[src/rtl/alu_functional_unit_pkg.sv]
`default_nettype none
// ============================================================================
// Module      : alu_functional_unit_pkg
// Description : Shared ALU types: operand/tag widths, function codes and the
//               CDB broadcast packet consumed by RS wakeup, ROB and arbiter.
// Revision    : 1.0 - initial release
// ============================================================================
package alu_functional_unit_pkg;

    localparam int XLEN        = 32;
    localparam int ROB_TAG_LEN = 5;

    typedef enum logic [3:0] {
        ALU_ADD  = 4'h0,
        ALU_SUB  = 4'h1,
        ALU_AND  = 4'h2,
        ALU_OR   = 4'h3,
        ALU_XOR  = 4'h4,
        ALU_SLT  = 4'h5,
        ALU_SLTU = 4'h6,
        ALU_SLL  = 4'h7,
        ALU_SRL  = 4'h8,
        ALU_SRA  = 4'h9
    } ALU_FUNC;

    typedef struct packed {
        logic [ROB_TAG_LEN-1:0] tag;
        logic [XLEN-1:0]        value;
    } CDB_PACKET;

endpackage
`default_nettype wire

[src/rtl/alu_functional_unit_if.sv]
`default_nettype none
// ============================================================================
// Module      : alu_functional_unit_if
// Description : Issue and CDB broadcast signals between RS/arbiter and the ALU
//               functional unit.
// Revision    : 1.0 - initial release
// ============================================================================
interface alu_functional_unit_if #(
    parameter int PTR_WIDTH = 2
);
    import alu_functional_unit_pkg::*;

    logic                   start;
    ALU_FUNC                func;
    logic [XLEN-1:0]        v1;
    logic [XLEN-1:0]        v2;
    logic [ROB_TAG_LEN-1:0] dst_tag;
    logic                   fu_ready;
    logic                   cdb_req;
    logic                   cdb_grant;
    logic [ROB_TAG_LEN-1:0] cdb_tag;
    logic [XLEN-1:0]        cdb_value;
    logic [PTR_WIDTH:0]     occupancy;

    modport master (
        output start, func, v1, v2, dst_tag, cdb_grant,
        input  fu_ready, cdb_req, cdb_tag, cdb_value, occupancy
    );

    modport slave (
        input  start, func, v1, v2, dst_tag, cdb_grant,
        output fu_ready, cdb_req, cdb_tag, cdb_value, occupancy
    );

endinterface
`default_nettype wire

[src/rtl/alu_functional_unit_alu_core.sv]
`default_nettype none
// ============================================================================
// Module      : alu_core
// Description : Purely combinational integer ALU (func, a, b -> result),
//               shared by the integer functional units.
// Revision    : 1.0 - initial release
// ============================================================================
module alu_core
    import alu_functional_unit_pkg::*;
(
    input  ALU_FUNC         func,
    input  logic [XLEN-1:0] a,
    input  logic [XLEN-1:0] b,
    output logic [XLEN-1:0] result
);

    logic [4:0] w_shamt;

    assign w_shamt = b[4:0];

    always_comb begin
        result = '0;
        case (func)
            ALU_ADD:  result = a + b;
            ALU_SUB:  result = a - b;
            ALU_AND:  result = a & b;
            ALU_OR:   result = a | b;
            ALU_XOR:  result = a ^ b;
            ALU_SLT:  result = {{(XLEN-1){1'b0}}, ($signed(a) < $signed(b))};
            ALU_SLTU: result = {{(XLEN-1){1'b0}}, (a < b)};
            ALU_SLL:  result = a << w_shamt;
            ALU_SRL:  result = a >> w_shamt;
            ALU_SRA:  result = $signed(a) >>> w_shamt;
            // Unassigned encodings deliberately yield zero
            default:  result = '0;
        endcase
    end

endmodule
`default_nettype wire

[src/rtl/alu_functional_unit.sv]
`default_nettype none
// ============================================================================
// Module      : alu_functional_unit
// Description : Integer ALU FU: registered execute stage E1 feeding an in-order
//               result buffer that broadcasts on the CDB when granted.
// Revision    : 1.0 - initial release
// ============================================================================
module alu_functional_unit
    import alu_functional_unit_pkg::*;
#(
    parameter int RESULT_DEPTH = 4,
    parameter int PTR_WIDTH    = $clog2(RESULT_DEPTH)
) (
    input  wire logic             clk,
    input  wire logic             reset,
    alu_functional_unit_if.slave  fu
);

    localparam logic [PTR_WIDTH+1:0] c_result_depth = (PTR_WIDTH+2)'(RESULT_DEPTH);

    logic                   r_e1_valid;
    ALU_FUNC                r_e1_func;
    logic [XLEN-1:0]        r_e1_v1;
    logic [XLEN-1:0]        r_e1_v2;
    logic [ROB_TAG_LEN-1:0] r_e1_tag;

    CDB_PACKET              r_buf [RESULT_DEPTH];
    logic [PTR_WIDTH-1:0]   r_head;
    logic [PTR_WIDTH-1:0]   r_tail;
    logic [PTR_WIDTH:0]     r_occupancy;

    logic [XLEN-1:0]        w_e1_result;
    logic [PTR_WIDTH+1:0]   w_credit_used;
    logic                   w_fu_ready;
    logic                   w_accept;
    logic                   w_enq;
    logic                   w_deq;
    logic                   w_cdb_req;
    CDB_PACKET              w_head;

    // Credit counts the E1 slot too, so E1 always has a buffer entry to land in
    // and a same-cycle dequeue is never relied upon.
    assign w_credit_used = {1'b0, r_occupancy} + {{(PTR_WIDTH+1){1'b0}}, r_e1_valid};
    assign w_fu_ready    = !reset && (w_credit_used < c_result_depth);
    assign w_accept      = fu.start && w_fu_ready;
    assign w_enq         = r_e1_valid;
    assign w_cdb_req     = (r_occupancy != '0);
    assign w_deq         = w_cdb_req && fu.cdb_grant;
    assign w_head        = w_cdb_req ? r_buf[r_head] : '0;

    alu_core u_alu_core (
        .func   (r_e1_func),
        .a      (r_e1_v1),
        .b      (r_e1_v2),
        .result (w_e1_result)
    );

    always_ff @(posedge clk) begin
        if (reset) begin
            r_e1_valid  <= 1'b0;
            r_head      <= '0;
            r_tail      <= '0;
            r_occupancy <= '0;
        end else begin
            r_e1_valid <= w_accept;
            if (w_enq) begin
                r_tail <= r_tail + PTR_WIDTH'(1);
            end
            if (w_deq) begin
                r_head <= r_head + PTR_WIDTH'(1);
            end
            case ({w_enq, w_deq})
                2'b10:   r_occupancy <= r_occupancy + (PTR_WIDTH+1)'(1);
                2'b01:   r_occupancy <= r_occupancy - (PTR_WIDTH+1)'(1);
                default: r_occupancy <= r_occupancy;
            endcase
        end
    end

    // Payload registers need no reset: validity lives in r_e1_valid/r_occupancy
    always_ff @(posedge clk) begin
        if (w_accept) begin
            r_e1_func <= fu.func;
            r_e1_v1   <= fu.v1;
            r_e1_v2   <= fu.v2;
            r_e1_tag  <= fu.dst_tag;
        end
        if (w_enq) begin
            r_buf[r_tail] <= '{tag: r_e1_tag, value: w_e1_result};
        end
    end

    assign fu.fu_ready  = w_fu_ready;
    assign fu.cdb_req   = w_cdb_req;
    assign fu.cdb_tag   = w_head.tag;
    assign fu.cdb_value = w_head.value;
    assign fu.occupancy = r_occupancy;

endmodule
`default_nettype wire

[src/flat_wrapper.sv]
// flat-port wrapper written by rule: the top's interface ports become plain ports
module alu_functional_unit_flat import alu_functional_unit_pkg::*;
#(
    parameter int RESULT_DEPTH = 4,
    parameter int PTR_WIDTH    = $clog2(RESULT_DEPTH)
)
  (clk, reset, fu_start, fu_func, fu_v1, fu_v2, fu_dst_tag, fu_cdb_grant, fu_fu_ready, fu_cdb_req, fu_cdb_tag, fu_cdb_value, fu_occupancy);
  alu_functional_unit_if #(.PTR_WIDTH(PTR_WIDTH)) fu_i ();
  input  wire logic clk;
  input  wire logic reset;
  input wire logic [$bits(fu_i.start)-1:0] fu_start;
  input wire logic [$bits(fu_i.func)-1:0] fu_func;
  input wire logic [$bits(fu_i.v1)-1:0] fu_v1;
  input wire logic [$bits(fu_i.v2)-1:0] fu_v2;
  input wire logic [$bits(fu_i.dst_tag)-1:0] fu_dst_tag;
  input wire logic [$bits(fu_i.cdb_grant)-1:0] fu_cdb_grant;
  output wire logic [$bits(fu_i.fu_ready)-1:0] fu_fu_ready;
  output wire logic [$bits(fu_i.cdb_req)-1:0] fu_cdb_req;
  output wire logic [$bits(fu_i.cdb_tag)-1:0] fu_cdb_tag;
  output wire logic [$bits(fu_i.cdb_value)-1:0] fu_cdb_value;
  output wire logic [$bits(fu_i.occupancy)-1:0] fu_occupancy;
  assign fu_i.start = fu_start;
  assign fu_i.func = fu_func;
  assign fu_i.v1 = fu_v1;
  assign fu_i.v2 = fu_v2;
  assign fu_i.dst_tag = fu_dst_tag;
  assign fu_i.cdb_grant = fu_cdb_grant;
  assign fu_fu_ready = fu_i.fu_ready;
  assign fu_cdb_req = fu_i.cdb_req;
  assign fu_cdb_tag = fu_i.cdb_tag;
  assign fu_cdb_value = fu_i.cdb_value;
  assign fu_occupancy = fu_i.occupancy;
  alu_functional_unit #(.RESULT_DEPTH(RESULT_DEPTH), .PTR_WIDTH(PTR_WIDTH)) u_core (.clk(clk), .reset(reset), .fu(fu_i));
endmodule
[config.mk]
export PLATFORM = asap7
export DESIGN_NAME = alu_functional_unit_flat
export DESIGN_NICKNAME = d
export VERILOG_FILES = /design/src/rtl/alu_functional_unit_pkg.sv /design/src/rtl/alu_functional_unit_if.sv /design/src/rtl/alu_functional_unit_alu_core.sv /design/src/rtl/alu_functional_unit.sv /design/src/flat_wrapper.sv
export SDC_FILE = /design/constraint.sdc
export NUM_CORES = 1
export LEC_CHECK = 0
export BUFFER_PORTS_ARGS = -buffer_cell BUFx2_ASAP7_75t_R
export CAP_MARGIN = 15
export CORE_UTILIZATION = 63
export CORNER = TC
export DETAILED_ROUTE_END_ITERATION = 12
export PLACE_DENSITY_LB_ADDON = 0.12
export SLEW_MARGIN = 25
export SYNTH_ARGS = -nofsm -noshare
export SYNTH_HDL_FRONTEND = slang
export SYNTH_HIERARCHICAL = 1
export SYNTH_MINIMUM_KEEP_SIZE = 0
export SYNTH_SLANG_ARGS = --single-unit
[constraint.sdc]
# times in ps, capacitances in fF
create_clock -name clk -period 605 [get_ports clk]
set_input_delay 0 -clock clk [delete_from_list [all_inputs] [get_ports clk]]
set_output_delay 0 -clock clk [all_outputs]
set_load 1 [all_outputs]
==> flow_summary.yaml, run 1 <==
status:
  status: "completed"
worst_setup_path:
  crit_type: "register to register"
  crit_fanout: 40
  arrival_ps: 651
  endpoint_kind: "register"
  worstReg2RegEnd: "u_core/r_buf[0][20]"
  start_kind: "register"
  r2r_start: "u_core/r_e1_v2[4]"
  r2r_cells: 14
  cp_slowest_cell: "BUFx3"
  reg2reg_slack_ps: 28
  required_ps: 679
  slowest_delay_ps: 61
  path_cells: "INVx1, BUFx3, INVx1, BUFx3, OA211x2, AO21x1, AO221x2, AOI221x1, BUFx3, OA31x2, XNOR2x2, AO221x1, AO21x1, AO21x1"
cts:
  cts_tree: "built"
  cts.path.max_buffers: 3
  cts_inserted_buffers: 14
  ctsHoldBuffers: 335
  clk_pin_slew_ps: 16
  insertion_delay_ps: 87
  htreeDepth: 1
  postCtsSetupRepairBufs: 0
  cts_resized: 0
  cts.sinks: 231
  cts_root_buf: "BUFx8"
power:
  p_per_area_nw_per_um2: 7220
  p_leak_uw: 0.285
  ir_drop_v: 0.00626
worst_hold_path:
  hold_path_depth: 6
  hp-class: "input pin to register"
  min_to: "u_core/r_e1_v1[30]"
  hp-start: "fu_v1[30]"
logic_synthesis:
  synth_top_area_cell: "DFFHQNx1"
  syn-cell-area_um2: 293
  synth_area_leaders: "DFFHQNx1, AO21x1, OA211x2"
  synth.most_common_cell: "AO21x1"
  synth_warnings: 34
  synth_flop_cell: "DFFHQNx1"
  yosysTopAreaCellShare_pct: 23.0
  synth-seq-area-share_pct: 23.0
  synth_cell_types: 51
  synth-seq-cells: 231
  synthCells: 2619
  syn-num-nets: 2699
  ys_top_cells_by_count: "AO21x1, INVx1, DFFHQNx1"
  async_flop_share_pct: 0
  avgSynthCellArea_um2: 0.112
sta:
  hold_violations: 0
  worst_slack_ps: 28.4
  fmax_ghz: 1.73
  maxSlewViolCount: 0
  fin_worst_skew_ps: 10.9
  worstMarginPinSlew_ps: 259
  finalSetupTns_ps: 0
  setup_viol: 0
  period_needed_ps: 577
  period_share_pct: 95.3
  slew_headroom_pct: 19.0
  grt_setup_unrepaired: "false"
route:
  avgViaCountPerCell: 8.26
  drc: 0
  ant_nets: 0
  wirelength_mm: 8.21
  num_vias: 25600
  drtIter0Drc: 700
  firstDrtPassIters: 4
  wl_per_cell_um: 2.64
finish:
  antenna_cells: 0
  fin_nets: 3019
  drive_gt1_share_pct: 46.7
  stdcell_count: 3104
  syn2layout_area_growth_pct: 11.2
floorplanning:
  design.core.area_um2: 458
  start_util_pct: 63.8
  rows: 79
  die_w_um: 23.6
  die-area_um2: 555
  die_h_um: 23.6
  ioPinCount: 119
place:
  place_worst_setup_slack_ps: 51.0
  dp_hpwl_mm: 5.71
  place_congestion: 0.679
  place_inst: 2744
  io_buffers: 118
grt:
  grt_max_degree: 136
  grt_pass1_wl_mm: 12.2
  overflow: 0
  grt_pass1_vias: 23000
  grt_usage_pct: 17.0
job:
  maxCapViolations: 0
## worst max-delay path by stage
stage	from	end	slack, ps	cells past startpoint
CTS	u_core/r_e1_v2[4]	u_core/r_buf[0][20]	43	14
finish	u_core/r_e1_v2[4]	u_core/r_buf[0][20]	28	14
global placement	u_core/r_e1_v2[4]	u_core/r_buf[0][0]	57	16
floorplan	u_core/r_e1_v2[0]	u_core/r_buf[0][0]	49	15
detailed placement	u_core/r_e1_v2[4]	u_core/r_buf[3][0]	51	16
global route	u_core/r_e1_v2[4]	u_core/r_buf[3][0]	20	16
## metal layers
layer	share of wire (%)	global-route usage [%]	up-vias	routed length, um
M6	0.085	0.0111	2	7
M5	4.7	4.84	6	385
M3	51	37.5	2130	4200
M1	-	-	9678	-
M7	0.12	0.201	-	10
M2	30	35.1	13500	2500
M4	13	4.82	317	1100
## report_power, final
group	switching [uW]	internal [uW]
combinational	629	642
clock	161	185
sequential	81.0	651
## flip-flops by register name, indices dropped and copies added, names as in the netlist, named ones only
signal / flops
u_core/r_e1_valid: 1
u_core/r_e1_tag: 5
u_core/r_head: 2
u_core/r_e1_v1: 32
u_core/r_e1_v2: 32
u_core/r_tail: 2
u_core/fu.occupancy: 3
u_core/r_buf: 148
u_core/r_e1_func: 4
## per-stage QoR
stage | total power, uW | util, % | hold WS (ps) | instance area (um2)
6_report | 2350 | 71.0 | 2.70 | 325
5_1_grt | 2410 | 71.0 | 0.259 | 325
4_1_cts | 2320 | 70.9 | 0.0237 | 325
3_5_place_dp | 1940 | 64.4 | 20.6 | 295
3_3_place_gp | 1930 | 64.2 | 20.8 | 294
2_1_floorplan | 1800 | - | -5.29 | 293
## layout make-up
class	instances	area (um2)
tap	158	4.61
timing repair buffer	518	39.3
clock inverter	3	0.467
multi-input combinational	1917	197
clock buffer	20	5.28
fill	2306	133
inverter	257	11.4
sequential	231	67.4
## kinds of logic (layout without fill, tap and decap cells)
logic type	count (synthesis)	count (layout)	share of synthesized area [%]
xor gates and xnor gates	74	74	4.06
buffers and inverters	471	798	9.69
and+or+nand+nor	822	822	25.1
DFF	231	231	23.0
AOI/OAI and AO/OA	961	961	35.3
adders and majority gates	60	60	2.79
## cells in the final DEF, fill, tap and decap left out, types with 5 or more instances in the layout
cell / Yosys / routed
AOI221x1: 5 / 5
OR2x2: 38 / 38
MAJx2: 52 / 52
MAJx3: 5 / 5
AOI211x1: 16 / 16
INVx2: 3 / 8
NOR2x1: 150 / 150
AO221x1: 34 / 34
OA21x2: 195 / 195
AO32x1: 8 / 8
AO211x2: 5 / 5
NAND3x1: 6 / 6
OA22x2: 13 / 13
AO21x2: 8 / 8
AND4x1: 13 / 13
OA211x2: 198 / 198
OAI22x1: 14 / 14
NAND2x1: 207 / 207
OR4x1: 25 / 25
INVx1: 254 / 248
BUFx16f: 0 / 12
BUFx6f: 10 / 10
AND2x2: 219 / 219
BUFx3: 3 / 53
AO21x1: 366 / 366
OR3x1: 103 / 103
AND3x1: 48 / 48
BUFx2: 193 / 457
AOI21x1: 38 / 38
OAI21x1: 38 / 38
AOI22x1: 5 / 5
DFFHQNx1: 231 / 230
XOR2x2: 30 / 30
XNOR2x2: 43 / 43
## worst max-delay path, delay by kind of cell (launching register included)
kind            cells  cell delay [ps]
compound gates      8              280
xor+xnor            1               35
buf+inv             5              184
flops               1               51
Note: power is estimated with default switching activity, not from simulation.
==> run 2: changes to the inputs <==
- CORE_UTILIZATION: 63 -> 36
- SLEW_MARGIN: 25 -> 20
==> run 2 against run 1 <==
Final area up 2.3%. Clock skew down 1.2 ps. Combinational power is essentially flat. Utilization is 30 points lower. Clock-buffer cell count rose by 5. Total power increased by 1.8%. Critical path depth increased by 1. Hold slack got worse by 1.6 ps.
==> flow_summary.yaml, run 2 (same netlist as run 1, synthesis figures left out) <==
finish:
  fillCellCount: 4273
  largest_reg_flops: 148
  largest-register: "u_core/r_buf"
  drive_gt1_share_pct: 47.6
  antenna_cells: 0
  layout_common_cells: "BUFx2, AO21x1, INVx1"
  fin_nets: 3063
  stdcell_count: 3255
  fin_util_pct: 41.3
  layout_commonest_cell: "BUFx2"
  reg_top3: "u_core/r_buf (148), u_core/r_e1_v1 (32), u_core/r_e1_v2 (32)"
  syn2layout_area_growth_pct: 13.7
sta:
  setup_viol: 0
  fin_worst_skew_ps: 9.73
  maxSlewViolCount: 0
  slew_headroom_pct: 20.7
  hold_violations: 0
  period_share_pct: 95.1
  worst_slack_ps: 29.4
  period_needed_ps: 576
  fmax_ghz: 1.74
  grt_setup_unrepaired: "false"
  finalSetupTns_ps: 0
  worstMarginPinSlew_ps: 254
cts:
  insertion_delay_ps: 89
  htreeDepth: 1
  cts.sinks: 231
  cts.path.max_buffers: 3
  cts_root_buf: "BUFx8"
  cts_inserted_buffers: 16
  cts_tree: "built"
  postCtsSetupRepairBufs: 0
  clk_pin_slew_ps: 18
worst_setup_path:
  slowest_delay_ps: 52
  cp_slowest_cell: "XNOR2x2"
  arrival_ps: 653
  required_ps: 682
  start_kind: "register"
  timing.critical_path.mode_cell: "AO21x1"
  crit_type: "register to register"
  crit_fanout: 8
  endpoint_kind: "register"
  path_cells: "INVx1, XNOR2x2, OA211x2, OA31x2, OA211x2, OR3x1, AO21x1, AOI21x1, MAJx2, MAJx2, FAx1, AO21x1, OR4x1, AO21x1, AO21x1"
power:
  p_leak_uw: 0.291
  p_per_area_nw_per_um2: 7190
  p_total_uw: 2390
  ir_drop_v: 0.00235
route:
  wl_per_cell_um: 2.83
  avgViaCountPerCell: 7.85
  wl_m3_mm: 4.61
  num_vias: 25500
  wl_m4_um: 788
  firstDrtPassIters: 4
  drtIter0Drc: 596
  wl_m2_mm: 3.59
  drc: 0
  wirelength_mm: 9.23
  ant_nets: 0
worst_hold_path:
  hp-class: "input pin to register"
status:
  status: "completed"
place:
  dp_hpwl_mm: 6.84
  io_buffers: 118
  place_congestion: 0.637
  place_worst_setup_slack_ps: 36.8
  place_inst: 2859
grt:
  grt_pass1_wl_mm: 13.3
  grt_pass1_vias: 22500
  grt_max_degree: 137
  grt_usage_pct: 11.5
  overflow: 0
floorplanning:
  design.core.area_um2: 807
  ioPinCount: 119
  rows: 105
  die_h_um: 30.5
  start_util_pct: 36.3
  die-area_um2: 931
  die_w_um: 30.5
job:
  maxCapViolations: 0
[run 2: path summary, 6_finish.rpt]
kind | startpoint | end | slack (ps) | depth (start not counted)
max | u_core/r_e1_v2[4] | u_core/r_buf[2][31] | 29 | 15
min reg2reg | u_core/r_buf[3][36] | u_core/r_buf[3][36] | 68 | 2
min | fu_start | u_core/r_e1_valid | 1 | 5
max reg2reg | u_core/r_e1_v2[4] | u_core/r_buf[2][31] | 29 | 15
[run 2: repair_timing]
action	CTS	global route
hold buffers	366	1
endpoints found under the hold margin	82	1
resized for setup	0	0
[run 2: report_power, final]
group / internal, uW / total (uW) / switching, uW / leakage, uW
Sequential: 652 / 732 / 79.3 / 0.0527
Clock: 199 / 367 / 168 / 0.00915
Combinational: 650 / 1290 / 643 / 0.229
Total: 1500 / 2390 / 891 / 0.291
[run 2: final cells by class]
| cell class | count | area (um2) | share of cell area [%] |
|---|---|---|---|
| multi-input cells | 1917 | 197 | 59.2 |
| flip-flops and latches | 231 | 67.4 | 20.2 |
| repair buffers | 560 | 43.2 | 13.0 |
| inverters | 257 | 11.4 | 3.42 |
| well taps | 263 | 7.67 | 2.30 |
| clock buffers | 25 | 5.82 | 1.75 |
| clock inverters | 2 | 0.467 | 0.140 |
[run 2: per-stage QoR]
step | area, um2 | hold WS [ps]
global route | 333 | 2.18
floorplan | 293 | -5.29
global placement | 299 | 22.6
finish | 333 | 1.15
detailed placement | 299 | 23.6
CTS | 332 | 0.403
[run 2: metal layers]
| metal | global-route usage [%] | up-vias | share of wire, % |
|---|---|---|---|
| M3 | 24.8 | 1462 | 50 |
| M5 | 1.85 | 2 | 2.5 |
| M1 | - | 9769 | - |
| M2 | 26.3 | 14100 | 39 |
| M6 | 0 | 2 | 0 |
| M4 | 2.47 | 170 | 8.5 |
| M7 | 0.0179 | - | 0.011 |
[run 2: critical path, delay by kind of cell, from the launching register on]
family                     cells  cell delay, ps
xor gates and xnor gates       1              52
buffers and inverters          1              19
AOI/OAI and AO/OA              8             266
DFF                            1              48
adders and majority gates      3              94
and+or+nand+nor                2              81
